File: src/rtl/csa_merge_adder.sv
// Sequential final carry-propagate adder: resolves CSA sum/carry vectors one CHUNK slice per cycle.
// Optional early termination when the remaining operand bits and carry are all zero: CSA_MERGE_EARLY_EN.
module csa_merge_adder #(
    parameter int WIDTH = 288,
    parameter int CHUNK = 32
) (
    input  logic             clk,
    input  logic             rst_n,
    input  logic             in_valid,
    output logic             in_ready,
    input  logic [WIDTH-1:0] sum_in,
    input  logic [WIDTH-1:0] carry_in,
    output logic             out_valid,
    input  logic             out_ready,
    output logic [WIDTH:0]   result
);

    localparam int NCHUNK = WIDTH / CHUNK;
    localparam int KW     = (NCHUNK > 1) ? $clog2(NCHUNK + 1) : 1;
    localparam int OW     = $clog2(WIDTH + 1);
    localparam logic [KW-1:0] LAST_K = KW'(NCHUNK - 1);

    typedef enum logic [1:0] {
        IDLE,
        ADD,
        DONE
    } state_t;

    state_t           state_q, state_d;
    logic [WIDTH-1:0] s_q, c_q;
    logic [WIDTH:0]   result_q;
    logic [KW-1:0]    k_q;
    logic             cy_q;

    logic             accept;
    logic             last;
    logic             skip;
    logic [CHUNK:0]   slice;
    logic [OW-1:0]    base;

    // Operands are shifted down one slice per ADD cycle, so the low CHUNK bits
    // are always the current slice and the registers hold exactly s[WIDTH-1:k*CHUNK].
    assign slice  = {1'b0, s_q[CHUNK-1:0]} + {1'b0, c_q[CHUNK-1:0]} + {{CHUNK{1'b0}}, cy_q};
    assign base   = OW'(int'(k_q) * CHUNK);
    assign last   = (k_q == LAST_K);
    assign accept = in_valid && (state_q == IDLE);

`ifdef CSA_MERGE_EARLY_EN
    assign skip = (s_q == '0) && (c_q == '0) && !cy_q;
`else
    assign skip = 1'b0;
`endif

    always_comb begin
        // NOTE: every output of this block gets a default first so no path leaves
        // a signal unassigned, which would otherwise infer a latch.
        state_d   = state_q;
        in_ready  = 1'b0;
        out_valid = 1'b0;
        case (state_q)
            IDLE: begin
                in_ready = 1'b1;
                if (in_valid) state_d = ADD;
            end
            ADD: begin
                if (skip || last) state_d = DONE;
            end
            DONE: begin
                out_valid = 1'b1;
                if (out_ready) state_d = IDLE;
            end
            default: state_d = IDLE;
        endcase
    end

    // NOTE: sequential state uses non-blocking assignments so every register
    // samples pre-edge values regardless of statement order.
    always_ff @(posedge clk or negedge rst_n) begin
        if (!rst_n) state_q <= IDLE;
        else        state_q <= state_d;
    end

    always_ff @(posedge clk or negedge rst_n) begin
        if (!rst_n) begin
            s_q      <= '0;
            c_q      <= '0;
            result_q <= '0;
            k_q      <= '0;
            cy_q     <= 1'b0;
        end else if (accept) begin
            s_q      <= sum_in;
            c_q      <= carry_in;
            result_q <= '0;
            k_q      <= '0;
            cy_q     <= 1'b0;
        end else if (state_q == ADD && !skip) begin
            result_q[base +: CHUNK] <= slice[CHUNK-1:0];
            if (last) result_q[WIDTH] <= slice[CHUNK];
            cy_q <= slice[CHUNK];
            s_q  <= s_q >> CHUNK;
            c_q  <= c_q >> CHUNK;
            k_q  <= k_q + 1'b1;
        end
    end

    assign result = result_q;

endmodule

File: config.mk
export PLATFORM = ihp-sg13g2
export DESIGN_NAME = csa_merge_adder
export DESIGN_NICKNAME = d
export VERILOG_FILES = /design/src/rtl/csa_merge_adder.sv
export SDC_FILE = /design/constraint.sdc
export NUM_CORES = 2
export LEC_CHECK = 0
export BUFFER_PORTS_ARGS = -buffer_cell sg13g2_buf_2
export CORE_MARGIN = 17
export CORE_UTILIZATION = 57
export CTS_BUF_LIST = sg13g2_buf_8
export CTS_CLUSTER_DIAMETER = 80
export CTS_CLUSTER_SIZE = 7
export DETAILED_ROUTE_END_ITERATION = 8
export PLACE_DENSITY = 0.95
export SETUP_SLACK_MARGIN = 0.02
export SLEW_MARGIN = 20
export SYNTH_ARGS = -nofsm -noshare
export SYNTH_HDL_FRONTEND = slang
export SYNTH_SLANG_ARGS = --single-unit
File: constraint.sdc
create_clock -name clk -period 2.5 [get_ports clk]
set_clock_uncertainty 0.2 [all_clocks]
set_input_delay 0.5 -clock clk [delete_from_list [all_inputs] [get_ports clk]]
set_output_delay 0.5 -clock clk [all_outputs]
set_load 0.01 [all_outputs]
Word level (Yosys, flattened, before mapping)
Cells that the tools add are included.
W data, S select, Z words.
{"block": "word_totals", "register_bits": 872, "elab_cells": 40, "inputBits": 580, "out_inout_bits": 291}
{"block": "op_classes", "add_sub_neg": 4, "n_reduce_logical": 4, "mux": 18, "n_shift": 2, "n_eq_ne": 6}
{"cell": "$mux W288", "n": 4}
{"cell": "$mux W289", "n": 2}
{"cell": "$bwmux W289", "n": 1}
{"cell": "$shift A32 B11 Y289 const A", "n": 1}
{"cell": "$shiftx A32 B11 Y289", "n": 1}
{"cell": "$add A32 B32 Y33", "n": 1}
{"cell": "$add A33 B1 Y33", "n": 1}
{"cell": "$neg A9 Y11", "n": 1}
{"cell": "$mux W4", "n": 2}
{"cell": "$mux W2", "n": 3}
{"cell": "$ne A2 B2 Y1 const B", "n": 3}
{"cell": "$pmux W2 S3", "n": 1}
{"cell": "$mux W1", "n": 5}
{"cell": "$add A4 B1 Y4 const B", "n": 1}
{"cell": "$eq A4 B4 Y1 const B", "n": 1}
{"cell": "$reduce_and A3 Y1", "n": 1}
{"cell": "$eq A2 B1 Y1 const B", "n": 1}
{"cell": "$eq A2 B2 Y1 const B", "n": 1}
{"cell": "$logic_not A2 Y1", "n": 1}
{"cell": "$reduce_bool A2 Y1", "n": 1}
{"cell": "$logic_and A1 B1 Y1", "n": 1}

Depth between registers and ports, before layout
{"block": "depth", "word_depth": 7, "depth_mapped": 18, "depth_no_buf": 11}

Least setup slack after synthesis
No wires, ideal clock.
{"block": "synth_path", "path_kind": "reg-to-reg", "from": "register s_q[15]", "to": "register result_q[31] (netlist: result[31])", "setup_time_ps": 124, "synth_period_minus_slack_ps": 2309, "required_time_ps": 2176, "n_path_buf": 5, "arrival_time_ps": 1985, "stages_incl_launch_ff": 17, "setup_slack_ps": 191, "cell_sequence": "dfrbpq_1 > buf_16 > xor2_1 > nand4_1 > nor2_2 > nand3_1 > o21ai_1 > buf_4 > a22oi_1 > nor4_2 > a221oi_1 > buf_4 > buf_16 > and4_2 > nor4_2 > buf_8 > o21ai_1"}
{"block": "synth_via", "elab_chain_cells": 6}
{"element": "start, declared", "line_no": "30", "text": "logic [WIDTH-1:0] s_q, c_q;"}
{"element": "start signal, assigned", "line_no": "91", "text": "s_q <= sum_in;"}
{"element": "start signal, assigned", "line_no": "100", "text": "s_q <= s_q >> CHUNK;"}
{"element": "$add A32 B32 Y33", "line_no": "43", "text": "assign slice = {1'b0, s_q[CHUNK-1:0]} + {1'b0, c_q[CHUNK-1:0]} + {{CHUNK{1'b0}}, cy_q};"}
{"element": "$add A33 B1 Y33", "line_no": "43"}
{"element": "$shiftx A32 B11 Y289", "line_no": "97", "text": "result_q[base +: CHUNK] <= slice[CHUNK-1:0];"}
{"element": "$bwmux W289", "line_no": "97"}
{"element": "$mux W289", "line_no": "96", "text": "end else if (state_q == ADD && !skip) begin"}
{"element": "$mux W289", "line_no": "90", "text": "end else if (accept) begin"}
{"element": "end signal, assigned by index", "line_no": "97"}
{"element": "end signal, assigned by index", "line_no": "98", "text": "if (last) result_q[WIDTH] <= slice[CHUNK];"}
{"element": "end, declared", "line_no": "31", "text": "logic [WIDTH:0] result_q;"}
No other way between the ends. The select of a mux whose other input is x is not followed.
A chain may end at the register's enable or synchronous reset.

Final worst setup path
{"block": "layout_path", "from": "register c_q[15]", "to": "register result_q[127] (netlist: result[127])"}
{"block": "layout_via", "elab_chain_cells": 6}
{"element": "start, declared", "line_no": "30"}
{"element": "start signal, assigned", "line_no": "92", "text": "c_q <= carry_in;"}
{"element": "start signal, assigned", "line_no": "101", "text": "c_q <= c_q >> CHUNK;"}
{"element": "$add A32 B32 Y33", "line_no": "43"}
{"element": "$add A33 B1 Y33", "line_no": "43"}
{"element": "$shiftx A32 B11 Y289", "line_no": "97"}
{"element": "$bwmux W289", "line_no": "97"}
{"element": "$mux W289", "line_no": "96"}
{"element": "$mux W289", "line_no": "90"}
No other way between the ends. The select of a mux whose other input is x is not followed.

==> results.toml <==
[run_status]
status = "complete, but fails checks"
violations = "max-fanout violations, negative setup slack"

[timing]
hold_slack_ps = 34.7
hold_viol_final = 0
drv_fanout = 1
drv_slew = 0
fmax_ghz = 0.377
setup_viol = 44
fin_crit_sh_pct = 106
worst_slack_ps = -150
rsz0062_at_grt = "true"
tns_ps = -3490
max_slew_margin_pct = 74.9
worst_slew_pin_slew_ps = 629
period_minus_slack_ps = 2650

[drt]
wl_per_cell_um = 46.4
wl_metal4_um = 64700
metal3_length_um = 109000
detail-route-antenna-nets = 0
drc_errors = 0
routedLengthmetal2_um = 119000
vias = 51100
viasPerCell = 7.93
drt_iter0_markers = 7839
drt-total-wl_um = 300000
drt-pass1-iter-count = 6

[floorplan]
coreArea_um2 = 130000
io_pins = 871
well_tap_count = 0
die_w_um = 398
die_area_um2 = 158000
placementRows = 95
initial_core_util_pct = 57.8
fp.dieH_um = 398

[worst_hold_path]
min_path_type = "input port to flip-flop"

[critical_path]
worstPathCellList = "xor2_1 -> nand4_1 -> buf_2 -> nor2_2 -> nand3_1 -> buf_1 -> o21ai_1 -> a21oi_1 -> nor4_1 -> a221oi_1 -> buf_8 -> buf_16 -> nor4_2 -> nor4_2 -> buf_8 -> o21ai_1"
rr_startpoint = "c_q[15]$_DFFE_PN0P_"
critPathBufInv = 5
r2r_slack_ps = -150
critPathMaxStageDelay_ps = 210
slowest_stage = "dfrbpq_2"
cp-end-kind = "flip-flop"
worstSetupStartpointType = "flip-flop"
critPathCapture = "result[127]$_DFFE_PN0P_"
cp_top_family = "simple AND/OR/NAND/NOR gates"
critPathRequiredTime_ps = 2590
worst-path-max-fanout = 8
startpoint = "c_q[15]$_DFFE_PN0P_"
path_depth = 16
crit_type = "flip-flop to flip-flop"
crit_arrival_ps = 2740
r2r-end = "result[127]$_DFFE_PN0P_"
reg2regPathDepth = 16

[synthesis]
ys_seq_area_share_pct = 56.7
synth_cell_types = 39
yosys-top-cells-count = "o21ai_1 (877), dfrbpq_1 (872), nand2_1 (514)"
yosys.area.top_type = "dfrbpq_1"
netlist.area_leader.share_pct = 56.7
synth.most_common_cell = "o21ai_1"
ys_seq_elements = 872
synth.cell_area_um2 = 75400
synthCells = 4603
synthTopCellsByArea = "dfrbpq_1 (57%), o21ai_1 (11%), a21oi_1 (5.3%)"
syn_avg_cell_area_um2 = 16.4
ys_warn_count = 1
synth.net_count = 5183
synth_ff_type = "dfrbpq_1"

[placed_design]
portBuffers = 870
gp_congestion = 0.672
dp_hpwl_um = 177000

[global_routing]
grt_pass1_wl_um = 395000
antenna_found_initial = 4
grt_max_degree = 17
grt_usage_pct = 22.3
overflow = 0
grt_pass1_vias = 44500

[cts]
clkTransAtPathRegs_ps = 30
cts.sinks = 872
clock_path_buffers = 4
cts-root-buf = "buf_8"
cts_buffers = 176
cts.htree.levels = 5
cts_tree = "done"
insertion_delay_ps = 450

[power_and_ir_drop]
p_leak_nw = 3040
irDropWorstVdd_uv = 12800
p_total_w = 0.0598
p_per_area_nw_per_um2 = 614

[final_layout]
drive_above_1_share_pct = 19.4
areaGrowthSynthToFinish_pct = 29.3
final_nets = 7022
n_fill_cell = 4511

[flow_run]
cap_violations = 0
flip-flops by register name (all words and copies together), names as in the netlist:
register / flops
s_q: 288
c_q: 288
k_q: 4
result: 289
state_q: 2
cy_q: 1
worst min-delay path by stage:
stage / start / end / slack [ps] / cells after the start
2_1_floorplan: c_q[256]$_DFFE_PN0P_ / c_q[256]$_DFFE_PN0P_ / 70 / 2
3_5_place_dp: c_q[262]$_DFFE_PN0P_ / c_q[262]$_DFFE_PN0P_ / 80 / 2
5_1_grt: sum_in[242] / s_q[242]$_DFFE_PN0P_ / -20 / 3
6_report: sum_in[25] / s_q[25]$_DFFE_PN0P_ / 30 / 3
3_3_place_gp: c_q[266]$_DFFE_PN0P_ / c_q[266]$_DFFE_PN0P_ / 70 / 2
4_1_cts: carry_in[13] / c_q[13]$_DFFE_PN0P_ / 0.3 / 3
worst min-delay path: stages:
cell and delay [ps]:
buf_2 60, nand2_1 40, o21ai_1 50
routing by layer:
layer / up-vias / track usage [%] / part of all wire (%)
Metal1: 20100 / - / -
Metal2: 23500 / 53.3 / 40
Metal3: 6750 / 29.2 / 36
Metal4: 796 / 8.98 / 22
Metal5: - / 1.05 / 2.3
cell usage in the layout (no fill, tap or decap), types with 3 or more instances in the layout:
cell / count
xnor2_1: 41
nand4_1: 14
antennanp: 4
and4_1: 3
nor4_2: 6
nor3_1: 19
a21oi_2: 5
buf_16: 3
dfrbpq_1: 858
nor2_1: 91
a22oi_1: 111
nand2_1: 510
buf_1: 742
inv_2: 3
a21o_1: 27
nand3b_1: 13
buf_2: 953
a21oi_1: 437
nor3_2: 5
nand2_2: 5
nand2b_1: 16
or3_1: 3
or2_2: 3
nor4_1: 5
buf_8: 215
o21ai_1: 877
nor2_2: 9
xor2_1: 20
and3_1: 7
nand3_1: 395
buf_4: 23
inv_1: 194
or2_1: 13
nor2b_1: 6
and2_1: 393
a221oi_1: 16
dfrbpq_2: 14
dlygate4sd3_1: 383
cell families after synthesis:
logic type	Yosys count	share of synthesized area, %
AO/OA/AOI/OAI	1473	18.2
XOR/XNOR	61	1.18
buffers and inverters	673	6.67
flip-flops	872	56.7
multiplexers	2	0.0482
AND/OR/NAND/NOR	1522	17.2
where the power goes:
part	switching, W	total, W	internal [W]
combinational	0.0136	0.0209	0.00733
clock	0.00436	0.00961	0.00525
sequential	0.00298	0.0293	0.0263
total	0.0209	0.0598	0.0389
cell type report:
type,count,area [µm²],area share [%]
inverters,192,1050,1.07
multi-input cells,3058,27700,28.5
repair buffers,2142,21700,22.2
clock buffers,177,4170,4.29
flip-flops and latches,872,42700,43.9
diodes,4,21.8,0.0224
clock inverters,7,52.6,0.0540
timing repair:
item,in CTS,in global routing
pin swaps,16,108
hold endpoints to repair,357,26
endpoints found under the setup margin,93,145
resized for setup,17,66
hold buffers,357,26
setup buffers,15,34
stage by stage:
| stage | area [µm²] | std cells | utilization (%) | setup slack [ps] |
|---|---|---|---|---|
| floorplan | 75400 | 4603 | - | 191 |
| global placement | 86100 | 5833 | 66.1 | 45.1 |
| detailed placement | 86100 | 5835 | 66.1 | -90.8 |
| CTS | 96400 | 6391 | 73.9 | 14.9 |
| global route | 97400 | 6452 | 74.8 | -201 |
| finish | 97400 | 6452 | 74.8 | -150 |
Power figures use the tool's default switching activity.
